## config.mk

```make
export PLATFORM = asap7
export DESIGN_NAME = sprite_drawer_flat
export DESIGN_NICKNAME = d
export VERILOG_FILES = /design/src/rtl/sprite_drawer_if.sv /design/src/rtl/sprite_drawer.sv /design/src/flat_wrapper.sv
export SDC_FILE = /design/constraint.sdc
export NUM_CORES = 1
export LEC_CHECK = 0
export BUFFER_PORTS_ARGS = -buffer_cell BUFx2_ASAP7_75t_R
export CAP_MARGIN = 20
export CORE_MARGIN = 2.5
export CORE_UTILIZATION = 25
export CORNER = BC
export DETAILED_ROUTE_END_ITERATION = 6
export PLACE_DENSITY_LB_ADDON = 0.08
export SLEW_MARGIN = 20
export SYNTH_ARGS = -nofsm -noshare
export SYNTH_HDL_FRONTEND = slang
export SYNTH_SLANG_ARGS = --single-unit
```

## constraint.sdc

```tcl
# times in ps, capacitances in fF
create_clock -name clock -period 760 [get_ports clock]
set_clock_uncertainty 10 [all_clocks]
set_input_delay 38 -clock clock [delete_from_list [all_inputs] [get_ports clock]]
set_output_delay 38 -clock clock [all_outputs]
set_load 2 [all_outputs]
```

## src/rtl/sprite_drawer_if.sv

```systemverilog
// sprite_drawer_if: request/done handshake, sprite ROM ports and VGA plot stream of the sprite drawer.
interface sprite_drawer_if #(
    parameter int SPRITE_W = 8,
    parameter int SPRITE_H = 12,
    parameter int COLOUR_W = 9
);
    localparam int AW = $clog2(SPRITE_W * SPRITE_H);
    logic                drawBG;
    logic                drawChar;
    logic [8:0]          xCoordinate;
    logic [7:0]          yCoordinate;
    logic                doneBG;
    logic                doneChar;
    logic [AW-1:0]       charAddr;
    logic [COLOUR_W-1:0] charData;
    logic [16:0]         bgAddr;
    logic [COLOUR_W-1:0] bgData;
    logic [8:0]          vgaX;
    logic [7:0]          vgaY;
    logic [COLOUR_W-1:0] vgaColour;
    logic                vgaPlot;
    modport master (
        output drawBG, drawChar, xCoordinate, yCoordinate, charData, bgData,
        input  doneBG, doneChar, charAddr, bgAddr, vgaX, vgaY, vgaColour, vgaPlot
    );
    modport slave (
        input  drawBG, drawChar, xCoordinate, yCoordinate, charData, bgData,
        output doneBG, doneChar, charAddr, bgAddr, vgaX, vgaY, vgaColour, vgaPlot
    );
endinterface

```

## src/rtl/sprite_drawer.sv

```systemverilog
// sprite_drawer: sweeps a sprite window and plots background (erase) or character (draw) pixels to VGA.
module sprite_drawer #(
    parameter int SPRITE_W = 8,
    parameter int SPRITE_H = 12,
    parameter int COLOUR_W = 9,
    parameter logic [COLOUR_W-1:0] TRANSPARENT = 9'h1C7
) (
    input logic clock,
    input logic resetn,
    sprite_drawer_if.slave bus
);
    localparam int CW = $clog2(SPRITE_W);
    localparam int RW = $clog2(SPRITE_H);
    localparam int AW = $clog2(SPRITE_W * SPRITE_H);

    typedef enum logic [1:0] {IDLE, SWEEP, FLUSH, DONE} state_t;

    state_t        state_q;
    logic [CW-1:0] col_q;
    logic [RW-1:0] row_q;
    logic [9:0]    x0_q;
    logic [9:0]    y0_q;
    logic          mode_bg_q;
    logic          valid_q;
    logic          done_bg_q;
    logic          done_char_q;
    logic [8:0]    px_q;
    logic [7:0]    py_q;
    logic [10:0]   px_d;
    logic [10:0]   py_d;
    logic          sweeping;
    logic          on_screen;
    logic          last_col;
    logic          last_row;

    // Origin is signed, so a window hanging off the top/left yields negative px/py.
    assign sweeping  = state_q == SWEEP;
    assign px_d      = {x0_q[9], x0_q} + 11'(col_q);
    assign py_d      = {y0_q[9], y0_q} + 11'(row_q);
    assign on_screen = !px_d[10] && !py_d[10] && px_d < 11'd320 && py_d < 11'd240;
    assign last_col  = col_q == CW'(SPRITE_W - 1);
    assign last_row  = row_q == RW'(SPRITE_H - 1);

    assign bus.charAddr  = sweeping ? AW'(row_q) * AW'(SPRITE_W) + AW'(col_q) : '0;
    assign bus.bgAddr    = sweeping && on_screen ?
                           17'({py_d[7:0], 8'd0}) + 17'({py_d[7:0], 6'd0}) + 17'(px_d[8:0]) : '0;
    assign bus.vgaPlot   = valid_q && (mode_bg_q || bus.charData != TRANSPARENT);
    assign bus.vgaColour = valid_q ? (mode_bg_q ? bus.bgData : bus.charData) : '0;
    assign bus.vgaX      = px_q;
    assign bus.vgaY      = py_q;
    assign bus.doneBG    = done_bg_q;
    assign bus.doneChar  = done_char_q;

    always_ff @(posedge clock) begin
        if (!resetn) begin
            state_q     <= IDLE;
            col_q       <= '0;
            row_q       <= '0;
            x0_q        <= '0;
            y0_q        <= '0;
            mode_bg_q   <= 1'b0;
            valid_q     <= 1'b0;
            done_bg_q   <= 1'b0;
            done_char_q <= 1'b0;
            px_q        <= '0;
            py_q        <= '0;
        end else begin
            valid_q <= sweeping && on_screen;
            if (sweeping) begin
                px_q <= px_d[8:0];
                py_q <= py_d[7:0];
            end
            case (state_q)
                IDLE: if (bus.drawBG || bus.drawChar) begin
                    state_q   <= SWEEP;
                    mode_bg_q <= bus.drawBG;
                    x0_q      <= {1'b0, bus.xCoordinate} - 10'(SPRITE_W / 2);
                    y0_q      <= {2'b0, bus.yCoordinate} - 10'(SPRITE_H - 1);
                end
                SWEEP: begin
                    col_q <= last_col ? '0 : col_q + CW'(1);
                    if (last_col) begin
                        row_q <= last_row ? '0 : row_q + RW'(1);
                        if (last_row) state_q <= FLUSH;
                    end
                end
                FLUSH: begin
                    state_q     <= DONE;
                    done_bg_q   <= mode_bg_q;
                    done_char_q <= !mode_bg_q;
                end
                DONE: if (!(mode_bg_q ? bus.drawBG : bus.drawChar)) begin
                    state_q     <= IDLE;
                    done_bg_q   <= 1'b0;
                    done_char_q <= 1'b0;
                end
                default: state_q <= IDLE;
            endcase
        end
    end
endmodule

```

## src/flat_wrapper.sv

```systemverilog
// flat-port wrapper written by rule: the top's interface ports become plain ports
module sprite_drawer_flat 
#(
    parameter int SPRITE_W = 8,
    parameter int SPRITE_H = 12,
    parameter int COLOUR_W = 9,
    parameter logic [COLOUR_W-1:0] TRANSPARENT = 9'h1C7
)
  (clock, resetn, bus_drawBG, bus_drawChar, bus_xCoordinate, bus_yCoordinate, bus_charData, bus_bgData, bus_doneBG, bus_doneChar, bus_charAddr, bus_bgAddr, bus_vgaX, bus_vgaY, bus_vgaColour, bus_vgaPlot);
  sprite_drawer_if #(.SPRITE_W(SPRITE_W), .SPRITE_H(SPRITE_H), .COLOUR_W(COLOUR_W)) bus_i ();
  input logic clock;
  input logic resetn;
  input wire logic [$bits(bus_i.drawBG)-1:0] bus_drawBG;
  input wire logic [$bits(bus_i.drawChar)-1:0] bus_drawChar;
  input wire logic [$bits(bus_i.xCoordinate)-1:0] bus_xCoordinate;
  input wire logic [$bits(bus_i.yCoordinate)-1:0] bus_yCoordinate;
  input wire logic [$bits(bus_i.charData)-1:0] bus_charData;
  input wire logic [$bits(bus_i.bgData)-1:0] bus_bgData;
  output wire logic [$bits(bus_i.doneBG)-1:0] bus_doneBG;
  output wire logic [$bits(bus_i.doneChar)-1:0] bus_doneChar;
  output wire logic [$bits(bus_i.charAddr)-1:0] bus_charAddr;
  output wire logic [$bits(bus_i.bgAddr)-1:0] bus_bgAddr;
  output wire logic [$bits(bus_i.vgaX)-1:0] bus_vgaX;
  output wire logic [$bits(bus_i.vgaY)-1:0] bus_vgaY;
  output wire logic [$bits(bus_i.vgaColour)-1:0] bus_vgaColour;
  output wire logic [$bits(bus_i.vgaPlot)-1:0] bus_vgaPlot;
  assign bus_i.drawBG = bus_drawBG;
  assign bus_i.drawChar = bus_drawChar;
  assign bus_i.xCoordinate = bus_xCoordinate;
  assign bus_i.yCoordinate = bus_yCoordinate;
  assign bus_i.charData = bus_charData;
  assign bus_i.bgData = bus_bgData;
  assign bus_doneBG = bus_i.doneBG;
  assign bus_doneChar = bus_i.doneChar;
  assign bus_charAddr = bus_i.charAddr;
  assign bus_bgAddr = bus_i.bgAddr;
  assign bus_vgaX = bus_i.vgaX;
  assign bus_vgaY = bus_i.vgaY;
  assign bus_vgaColour = bus_i.vgaColour;
  assign bus_vgaPlot = bus_i.vgaPlot;
  sprite_drawer #(.SPRITE_W(SPRITE_W), .SPRITE_H(SPRITE_H), .COLOUR_W(COLOUR_W), .TRANSPARENT(TRANSPARENT)) u_core (.clock(clock), .resetn(resetn), .bus(bus_i));
endmodule
```

### Yosys cells after proc, flatten, opt, wreduce, memory -nomap -nowiden

Cells that the tools add are included.

* input port bits: 39
* memories: 0
* output and inout bits: 53
* logic and storage cells: 63
* bits in writable memories: 0
* bits in read-only memories: 0
* register bits after elaboration: 49
* latch bits: 0

* multiply operators: 0
* muxes and demuxes: 15
* reduce and logical (&&, ||, !) cells: 16
* equality and inequality tests: 10
* magnitude comparators: 2
* div/mod/pow operators: 0
* add/subtract/negate cells: 9
* bitwise operators: 0
* shift-type cells: 0

Operator list (number)
* 2-to-1 mux 9 bit: 2
* adder 16 x 14 -> 17 bit: 1
* adder 17 x 9 -> 17 bit: 1
* 2-to-1 mux 17 bit: 1
* adder 10 x 4 -> 11 bit: 1
* less-than comparator 11 x 8 -> 1 bit (second input constant): 1
* less-than comparator 11 x 9 -> 1 bit (second input constant): 1
* adder 9 x 5 -> 10 bit: 1
* subtractor 9 x 3 -> 10 bit (second input constant): 1
* inequality test 9 bit (second input constant): 1
* subtractor 8 x 4 -> 9 bit (second input constant): 1
* 2-to-1 mux 2 bit: 4
* one-hot mux 2 bit (4 select lines): 1
* adder 7 x 3 -> 7 bit: 1
* 2-to-1 mux 7 bit: 1
* inequality test 2 bit (second input constant): 3
* AND reduction 2 bit: 3
* logical AND 1 bit: 5
* adder 4 x 1 -> 4 bit (second input constant): 1
* == test 2 bit (second input constant): 2
* == test 4 bit (second input constant): 1
* 2-to-1 mux 4 bit: 1
* one-hot mux 1 bit (2 select lines): 2
* AND reduction 4 bit: 1
* 10 further kinds: 14

### Longest topological paths before layout

Gate-level depths: netlist (run 1).

* word-level depth: 7
* gate-level depth with buffers: 17
* gate-level depth less buffers: 16

### Worst setup path before layout (run 1)

OpenSTA, ideal clock, no wires.

* path kind: register -> output
* from: register u_core.col_q[1]
* to: output bus_bgAddr[12]
* stages on the path, launching flop included: 17
* path slack: 312.7 ps
* path buffers: 2
* required time: 712.0 ps
* data arrival time: 399.3 ps
* path through: DFFHQNx1 -> BUFx3 -> AOI211x1 -> OA211x2 -> BUFx4f -> NAND2x2 -> NOR3x1 -> XOR2x2 -> FAx1 -> INVx1 -> FAx1 -> FAx1 -> INVx1 -> MAJx2 -> AO32x1 -> XNOR2x2 -> AND2x4

* longest elaborated chain between the ends: 7
* elaborated cells on any way between the ends: 9
* those cells by class: add/sub (2); order compare (1); mux (1); reduce/logical (5)

Ends and longest elaborated chain
* start: declaration: line sprite_drawer.sv:19 `logic [CW-1:0] col_q;`
* start signal: assignment: line sprite_drawer.sv:81 `col_q <= last_col ? '0 : col_q + CW'(1);`
* adder 10 x 4 -> 11 bit *: line sprite_drawer.sv:38 `assign px_d = {x0_q[9], x0_q} + 11'(col_q);`
* parallel branches: the longest is 5 deep, another holds less-than comparator 11 x 9 -> 1 bit
* 2-to-1 mux 17 bit *: line sprite_drawer.sv:45 `assign bus.bgAddr = sweeping && on_screen ?`
* end: declaration: line flat_wrapper.sv:22 `output wire logic [$bits(bus_i.bgAddr)-1:0] bus_bgAddr;`

Mark *: on every way between the ends.

### Worst setup path in the final report (run 1)

* from: register u_core.row_q[0]
* to: output bus_bgAddr[15]

* longest elaborated chain between the ends: 7
* elaborated cells on any way between the ends: 10
* those cells by class: add/sub (3); order compare (1); mux (1); reduce/logical (5)

Ends and longest elaborated chain
* start: declaration: line sprite_drawer.sv:20 `logic [RW-1:0] row_q;`
* start signal: assignment: line sprite_drawer.sv:83 `row_q <= last_row ? '0 : row_q + RW'(1);`
* adder 9 x 5 -> 10 bit *: line sprite_drawer.sv:39 `assign py_d = {y0_q[9], y0_q} + 11'(row_q);`
* parallel branches: the longest is 5 deep, another holds adder 16 x 14 -> 17 bit
* 2-to-1 mux 17 bit *: line sprite_drawer.sv:45

Marks and branches as above.

==> flow_metrics.env, run 1 <==
export IMPL_wire_per_inst_um=2.21
export IMPL_ctsHtreeMaxLevel=2
export IMPL_initial_core_util=0.255
export IMPL_drive_above_1_share=0.481
export IMPL_grt_max_degree=50
export IMPL_cts_max_path_buffers=2
export IMPL_grt_pass1_wl_mm=2.09
export IMPL_netlist_area_leader_share=0.261
export IMPL_r2r_start="u_core.row_q[0]$_SDFFE_PN0P_"
export IMPL_min_from="bus_yCoordinate[6]"
export IMPL_finalHoldViolCount=0
export IMPL_syn_area_per_cell_um2=0.121
export IMPL_worst_r2r_path_depth=10
export IMPL_synth_warnings=1
export IMPL_synth_seq_area_share=0.261
export IMPL_busiest_layer="M2"
export IMPL_hold_class="in2reg"
export IMPL_drt_iter0_drc=104
export IMPL_yosysTopAreaCell="DFFHQNx1"
export IMPL_nets=565
export IMPL_clockRootBuffer="BUFx4"
export IMPL_criticalPathCategory="reg2out"
export IMPL_drt_pass1_iter_count=4
export IMPL_rows=54
export IMPL_placed_cell_area_um2=61.4
export IMPL_tightest_slew_ps=177
export IMPL_vias_per_cell=6.22
export IMPL_ir_drop_mv=0.898
export IMPL_wl_m2_um=642
export IMPL_gr_total_overflow=0
export IMPL_mostFrequentLayoutCells="BUFx2, INVx1, DFFHQNx1"
export IMPL_crit_path_max_fanout=11
export IMPL_fmax_ghz=1.81
export IMPL_maxSlewViolCount=0
export IMPL_fin_crit_ps=551
export IMPL_gp_congestion=0.513
export IMPL_grt_pass1_vias=3699
export IMPL_setup_viol=0
export IMPL_final_area_um2=62.7
export IMPL_num_vias=3907
export IMPL_area_delta_synth_final_pct=14.5
export IMPL_use_m2=0.105
export IMPL_post_route_drc_count=0
export IMPL_setup_tns_ps=0
export IMPL_numCtsBuffers=5
export IMPL_cts_resized=0
export IMPL_route_m3_wl_um=555
export IMPL_place_inst=618
export IMPL_fin_cells=628
export IMPL_min_path_cells=4
export IMPL_cts_setup_buffers=0
export IMPL_ys_async_sr_fraction=0
export IMPL_core_area_um2=215
export IMPL_wl_m4_um=113
export IMPL_fp_dieW_um=19.8
export IMPL_ys_flop_type="DFFHQNx1"
export IMPL_synth_cell_area_um2=54.7
export IMPL_crit_required_ps=712
export IMPL_end_kind="output port"
export IMPL_startpoint_type="flop"
export IMPL_rr_endpoint="u_core.valid_q$_SDFF_PN0_"
export IMPL_detail_route_antenna_nets=0
export IMPL_cellLeakagePower_nw=40.7
export IMPL_cts_sinks=49
export IMPL_grt_use_m4=0.0166
export IMPL_slew_headroom=0.448
export IMPL_synthesis_nets=497
export IMPL_pin_count=92
export IMPL_cts_tree="done"
export IMPL_path_clk_slew_ps=21
export IMPL_synth_seq_cells=49
export IMPL_syn_inst=451
export IMPL_finalWirelength_mm=1.39
export IMPL_period_share=0.725
export IMPL_holdPathEnd="u_core.y0_q[6]$_SDFFE_PN0P_"
export IMPL_power_density_nw_per_um2=4450
export IMPL_status="finished clean"
export IMPL_clk_latency_ps=44
export IMPL_grt_usage=0.0423
export IMPL_max_cap_violations=0
export IMPL_portBuffers=91
export IMPL_synth_area_leaders="DFFHQNx1, OA211x2, NAND2x1, XNOR2x2, AND2x2"
export IMPL_r2r_setup_slack_ps=401
export IMPL_final_common_cell="BUFx2"
export IMPL_die_h_um=19.8
export IMPL_die_area_um2=392
export IMPL_dp_hpwl_mm=1.09
export IMPL_whs_ps=7.90
export IMPL_diodes=0
export IMPL_grtUsagem3=0.0714
export IMPL_rsz0062_at_grt="false"
export IMPL_critPathArrivalTime_ps=503
export IMPL_netlist_cell_type_count=40
[worst max-delay path, cell delays in order (launching register included)]
cell,delay (ps)
DFFHQNx1,55
OR2x2,26
MAJx2,19
MAJx2,17
INVx1,9
FAx1,131
FAx1,42
INVx1,17
AO22x1,22
OA211x2,26
OR3x1,20
OA21x2,15
OA211x2,27
AO21x2,18
BUFx2,15
[report_power, final]
group	leakage [nW]	switching [mW]	internal, mW
Combinational	31.8	0.0444	0.0497
Clock	0.924	0.0329	0.0367
Sequential	7.92	0.0101	0.105
Total	40.7	0.0875	0.192
[through the flow]
| step | power (mW) | utilization | setup slack (ps) |
|---|---|---|---|
| final | 0.279 | 0.292 | 209 |
| after global routing | 0.290 | 0.292 | 190 |
| after CTS | 0.283 | 0.292 | 205 |
| after detailed placement | 0.215 | 0.286 | 258 |
| after global placement | 0.214 | 0.286 | 263 |
| after floorplan | 0.196 | - | 313 |
[per-layer routing]
metal  vias up  part of all wire
M1        1610                 -
M2        2096              0.46
M3         153              0.40
M4          48             0.082
M5           0             0.053
M6           0                 0
M7           -                 0
[timing repair]
action                     CTS  global route
hold buffers                 2             0
hold endpoints to repair     2             0
setup endpoints to repair    0             0
[registers in the layout, indices dropped and copies added, names as in the netlist, 2 cells and up]
| name | cells |
|---|---|
| u_core.bus.vgaX | 9 |
| u_core.bus.vgaY | 8 |
| u_core.col_q | 3 |
| u_core.state_q | 2 |
| u_core.x0_q | 10 |
| u_core.y0_q | 9 |
| u_core.row_q | 4 |
[area by class of cell]
class / instances / area (um2)
clock buffer: 8 / 1.09
multi-input combinational: 314 / 34.9
inverter: 56 / 2.48
sequential: 49 / 14.3
fill: 1041 / 152
timing repair buffer: 93 / 6.78
tap: 108 / 3.15
[how the worst max path moves through the flow]
| stage | from | to | cells past startpoint |
|---|---|---|---|
| final | u_core.row_q[0]$_SDFFE_PN0P_ | bus_bgAddr[15] | 14 |
| after global routing | u_core.row_q[0]$_SDFFE_PN0P_ | bus_bgAddr[15] | 14 |
| after CTS | u_core.row_q[0]$_SDFFE_PN0P_ | bus_bgAddr[15] | 14 |
| after detailed placement | u_core.row_q[0]$_SDFFE_PN0P_ | bus_bgAddr[15] | 14 |
| after global placement | u_core.row_q[0]$_SDFFE_PN0P_ | bus_bgAddr[15] | 14 |
| after floorplan | u_core.col_q[1]$_SDFFE_PN0P_ | bus_bgAddr[12] | 16 |
[Yosys cell counts, types with 7 or more instances]
library cell and count:
AND2x2 32, OR3x1 14, AOI21x1 11, OAI21x1 10
INVx1 55, BUFx2 20, FAx1 7, DFFHQNx1 49
NOR2x1 12, XNOR2x2 22, OA21x2 20, OA211x2 36
AND3x1 17, MAJx2 7, AO21x1 27, OR2x2 7
XOR2x2 12, NAND2x1 44
[logic make-up after synthesis]
logic type	Yosys count	share of synthesized area
AOI/OAI and AO/OA	117	0.237
xor gates and xnor gates	39	0.116
adders and majority gates	14	0.0429
buffers and inverters	88	0.102
DFF	49	0.261
and+or+nand+nor	144	0.242
Power figures use the tool's default switching activity.
==> run 2: changes to the inputs <==
- clock period: 760 -> 530 ps (I/O delays scaled with it)
==> flow_metrics.env, run 2 (synthesized netlist as in run 1, its figures left out) <==
export IMPL_status="finished clean"
export IMPL_whs_ps=3.75
export IMPL_drt_pass1_iter_count=3
export IMPL_netSwitchingPower_uw=127
export IMPL_pin_count=92
export IMPL_top_register="u_core.x0_q"
export IMPL_p_seq_frac=0.434
export IMPL_largest_reg_flops=10
export IMPL_rsz0062_at_grt="false"
export IMPL_gp_congestion=0.519
export IMPL_post_route_drc_count=0
export IMPL_worst_slack_ps=26.8
export IMPL_p_int_uw=255
export IMPL_die_h_um=19.8
export IMPL_fin_crit_ps=503
export IMPL_mostFrequentLayoutCells="BUFx2, INVx1, DFFHQNx1"
export IMPL_clkPwrFrac=0.206
export IMPL_fin_util=0.296
export IMPL_finalHoldViolCount=0
export IMPL_period_share=0.950
export IMPL_area_delta_synth_final_pct=16.2
export IMPL_initial_core_util=0.255
export IMPL_criticalPathCategory="reg2out"
export IMPL_finalPower_uw=382
export IMPL_drt_iter0_drc=87
export IMPL_critPathArrivalTime_ps=467
export IMPL_die_area_um2=392
export IMPL_fin_cells=644
export IMPL_setup_viol=0
export IMPL_post_place_ws_ps=62.9
export IMPL_path_clk_slew_ps=22
export IMPL_wire_per_inst_um=2.18
export IMPL_power_density_nw_per_um2=6000
export IMPL_clk_latency_ps=45
export IMPL_rows=54
export IMPL_fp_dieW_um=19.8
export IMPL_startpoint_type="flop"
export IMPL_min_path_cells=3
export IMPL_place_inst=621
export IMPL_nets=581
export IMPL_diodes=0
export IMPL_ir_drop_mv=1.18
export IMPL_core_area_um2=215
export IMPL_vias_per_cell=6.23
export IMPL_final_area_um2=63.6
export IMPL_ctsHtreeMaxLevel=2
export IMPL_route_m3_wl_um=576
export IMPL_detail_route_antenna_nets=0
export IMPL_cellLeakagePower_nw=41.5
export IMPL_gr_total_overflow=0
export IMPL_p_sw_frac=0.332
export IMPL_top_layer="M5"
export IMPL_grt_pass1_wl_mm=2.11
export IMPL_wl_m2_um=646
export IMPL_maxSlewViolCount=0
export IMPL_placed_cell_area_um2=61.7
export IMPL_end_kind="output port"
export IMPL_cts_tree="done"
export IMPL_combPwrFrac=0.360
export IMPL_r2r_setup_slack_ps=192
export IMPL_num_vias=4015
export IMPL_clockRootBuffer="BUFx4"
export IMPL_max_cap_violations=0
export IMPL_final_common_cell="BUFx2"
export IMPL_grt_pass1_vias=3640
export IMPL_crit_required_ps=494
export IMPL_slew_headroom=0.560
export IMPL_numCtsBuffers=5
export IMPL_finalWirelength_mm=1.40
export IMPL_fmax_ghz=1.99
export IMPL_cts_max_path_buffers=2
export IMPL_wl_m4_um=111
export IMPL_dp_hpwl_mm=1.12
export IMPL_drive_above_1_share=0.500
export IMPL_cts_sinks=49
export IMPL_worst_r2r_path_depth=11
export IMPL_portBuffers=91
export IMPL_hold_class="in2reg"
export IMPL_grt_usage=0.0424
export IMPL_crit_path_max_fanout=8
export IMPL_grt_max_degree=50
export IMPL_setup_tns_ps=0
export IMPL_tightest_slew_ps=141
[run 2: power groups by stage]
stage,Sequential (mW),Clock (mW),Combinational [mW]
finish,0.166,0.0787,0.137
global route,0.167,0.0851,0.145
CTS,0.166,0.0809,0.139
detailed placement,0.171,0,0.137
global placement,0.171,0,0.137
floorplan,0.163,0,0.118
[run 2: critical path: stages (launching register included)]
cell and delay, ps:
DFFHQNx1 61, AOI211x1 19, OA211x2 36, NAND2x2 17
NOR3x1 16, XOR2x2 31, FAx1 53, INVx1 12
FAx1 38, FAx1 20, INVx1 15, MAJx2 19
AO32x1 25, XNOR2x2 28, AND2x4 13, BUFx2 15
[run 2: final cells by class]
cell class                      count  area [um2]
Multi-Input combinational cell    314        34.9
Tap cell                          108        3.15
Clock buffer                        7       0.700
Timing Repair Buffer              109        8.03
Inverter                           56        2.48
Sequential cell                    49        14.3
Fill cell                        1048         151
Clock inverter                      1      0.0729
[run 2: final timing paths]
path,from,to
worst max-delay path,u_core.col_q[0]$_SDFFE_PN0P_,bus_bgAddr[12]
worst min-delay path,bus_yCoordinate[0],u_core.y0_q[0]$_SDFFE_PN0P_
worst max register to register,u_core.row_q[0]$_SDFFE_PN0P_,u_core.valid_q$_SDFF_PN0_
worst min register to register,u_core.y0_q[3]$_SDFFE_PN0P_,u_core.y0_q[3]$_SDFFE_PN0P_
[run 2: timing repair]
action,CTS,global route
setup endpoints to repair,0,2
hold buffers,11,1
endpoints found under the hold margin,8,1
gates resized for setup,0,2
setup buffers,0,3
[run 2: layer usage]
layer,vias up,track usage
M7,-,0
M6,0,0
M5,0,0.0146
M4,46,0.0162
M3,172,0.0737
M2,2157,0.103
M1,1640,-
==> run 3: changes to the inputs <==
- CELL_PAD_IN_SITES_DETAIL_PLACEMENT: default -> 0
- CELL_PAD_IN_SITES_GLOBAL_PLACEMENT: default -> 1
==> flow_metrics.env, run 3 (synthesized netlist as in run 1, its figures left out) <==
export IMPL_status="finished clean"
export IMPL_numCtsBuffers=5
export IMPL_fin_cells=643
export IMPL_r2r_setup_slack_ps=181
export IMPL_rsz0062_at_grt="false"
export IMPL_path_cells="AOI211x1 -> OA211x2 -> NAND2x2 -> NOR3x1 -> XOR2x2 -> FAx1 -> INVx1 -> FAx1 -> FAx1 -> INVx1 -> MAJx2 -> AO32x1 -> XNOR2x2 -> AND2x4 -> BUFx2"
export IMPL_die_area_um2=392
export IMPL_fmax_ghz=1.98
export IMPL_cellLeakagePower_nw=41.4
export IMPL_vias_per_cell=6.25
export IMPL_hold_class="in2reg"
export IMPL_cp_num_buf_inv=3
export IMPL_wire_per_inst_um=2.21
export IMPL_finalHoldViolCount=0
export IMPL_area_delta_synth_final_pct=16.1
export IMPL_min_from="bus_drawBG"
export IMPL_final_common_cell="BUFx2"
export IMPL_maxSlewViolCount=0
export IMPL_finalWirelength_mm=1.42
export IMPL_drt_pass1_iter_count=3
export IMPL_die_h_um=19.8
export IMPL_gr_total_overflow=0
export IMPL_setup_tns_ps=0
export IMPL_fin_util=0.296
export IMPL_detail_route_antenna_nets=0
export IMPL_pin_count=92
export IMPL_diodes=0
export IMPL_mostFrequentLayoutCells="BUFx2, INVx1, DFFHQNx1"
export IMPL_nets=581
export IMPL_grt_pass1_wl_mm=2.14
export IMPL_ir_drop_mv=1.09
export IMPL_startpoint_type="flop"
export IMPL_tightest_slew_ps=146
export IMPL_grt_usage=0.0432
export IMPL_post_place_ws_ps=64.0
export IMPL_criticalPathCategory="reg2out"
export IMPL_initial_core_util=0.255
export IMPL_clk_latency_ps=45
export IMPL_max_cap_violations=0
export IMPL_crit_family="adder cells"
export IMPL_largest_reg_flops=10
export IMPL_worst_slack_ps=26.2
export IMPL_cpMostUsedCell="FAx1"
export IMPL_portBuffers=91
export IMPL_top_register="u_core.x0_q"
export IMPL_min_path_cells=3
export IMPL_cts_max_path_buffers=2
export IMPL_crit_required_ps=494
export IMPL_end_kind="output port"
export IMPL_ctsHtreeMaxLevel=2
export IMPL_r2r_start="u_core.row_q[0]$_SDFFE_PN0P_"
export IMPL_path_clk_slew_ps=22
export IMPL_slowest_stage="DFFHQNx1"
export IMPL_num_vias=4018
export IMPL_post_route_drc_count=0
export IMPL_drive_above_1_share=0.497
export IMPL_fp_dieW_um=19.8
export IMPL_grt_pass1_vias=3737
export IMPL_worst_r2r_path_depth=11
export IMPL_clockRootBuffer="BUFx4"
export IMPL_critPathArrivalTime_ps=467
export IMPL_cts_tree="done"
export IMPL_max_stage_delay_ps=56
export IMPL_grt_max_degree=50
export IMPL_setup_viol=0
export IMPL_dp_hpwl_mm=1.12
export IMPL_holdPathEnd="u_core.mode_bg_q$_SDFFE_PN0P_"
export IMPL_crit_path_max_fanout=5
export IMPL_gp_congestion=0.509
export IMPL_core_area_um2=215
export IMPL_drt_iter0_drc=91
export IMPL_cts_sinks=49
export IMPL_fin_crit_ps=504
export IMPL_place_inst=621
export IMPL_rows=54
export IMPL_period_share=0.951
export IMPL_slew_headroom=0.543
export IMPL_rr_endpoint="u_core.valid_q$_SDFF_PN0_"
export IMPL_power_density_nw_per_um2=5950
==> run 3: changes by cell type in the layout (fill, tap and decap cells not counted) <==
| cell | change |
|---|---|
| BUFx2 | -1 |
| BUFx3 | +1 |
| BUFx4f | -1 |
| DFFHQNx1 | +1 |
| DFFHQNx2 | -1 |
| INVx3 | -1 |
| INVx5 | +1 |
==> run 3: timing repair <==
item / CTS / global route
setup endpoints to repair: 0 / 2
resized for setup: 0 / 1
hold buffers: 11 / 0
hold endpoints to repair: 8 / 0
setup buffers: 0 / 4
==> run 3: how the worst max path moves through the flow <==
| stage | from | to | slack (ps) | cells past startpoint |
|---|---|---|---|---|
| detailed placement | u_core.col_q[1]$_SDFFE_PN0P_ | bus_bgAddr[12] | 64 | 15 |
| global placement | u_core.col_q[1]$_SDFFE_PN0P_ | bus_bgAddr[12] | 67 | 15 |
| global route | u_core.x0_q[1]$_SDFFE_PN0P_ | bus_bgAddr[12] | 4 | 15 |
| CTS | u_core.col_q[1]$_SDFFE_PN0P_ | bus_bgAddr[12] | 11 | 15 |
| finish | u_core.x0_q[1]$_SDFFE_PN0P_ | bus_bgAddr[12] | 26 | 15 |
| floorplan | u_core.col_q[1]$_SDFFE_PN0P_ | bus_bgAddr[12] | 94 | 16 |
==> run 3: final cells by class <==
cell class / instances / area (um2)
Tap cell: 108 / 3.15
Clock buffer: 6 / 0.583
Inverter: 56 / 2.48
Multi-Input combinational cell: 314 / 34.9
Fill cell: 1070 / 151
Clock inverter: 1 / 0.102
Sequential cell: 49 / 14.3
Timing Repair Buffer: 109 / 8.05
==> run 3: per-layer routing <==
metal  global-route usage  up-vias  wire, um
M4                 0.0181       44       111
M5                 0.0142        0        68
M3                 0.0726      144       570
M6                      0        0         0
M2                  0.107     2193       668
M7                      0        -         0
M1                      -     1637         -
==> run 3: per-stage QoR <==
step / hold WS, ps / total power [mW] / area [um2]
after floorplan: 27.6 / 0.281 / 54.7
after global placement: 37.3 / 0.308 / 61.7
after detailed placement: 38.5 / 0.308 / 61.7
after CTS: 0.0836 / 0.382 / 63.2
after global routing: 0.294 / 0.394 / 63.6
final: 1.85 / 0.378 / 63.6
==> run 3: worst min-delay path, delay by kind of cell <==
kind | cells | cell delay (ps)
AO/OA/AOI/OAI | 1 | 15
buffers and inverters | 1 | 14
AND/OR/NAND/NOR | 1 | 13
==> run 3: power breakdown <==
part	total (mW)	switching [mW]	internal, mW
clock network	0.0751	0.0482	0.0269
registers	0.166	0.0145	0.151
logic	0.138	0.0643	0.0733
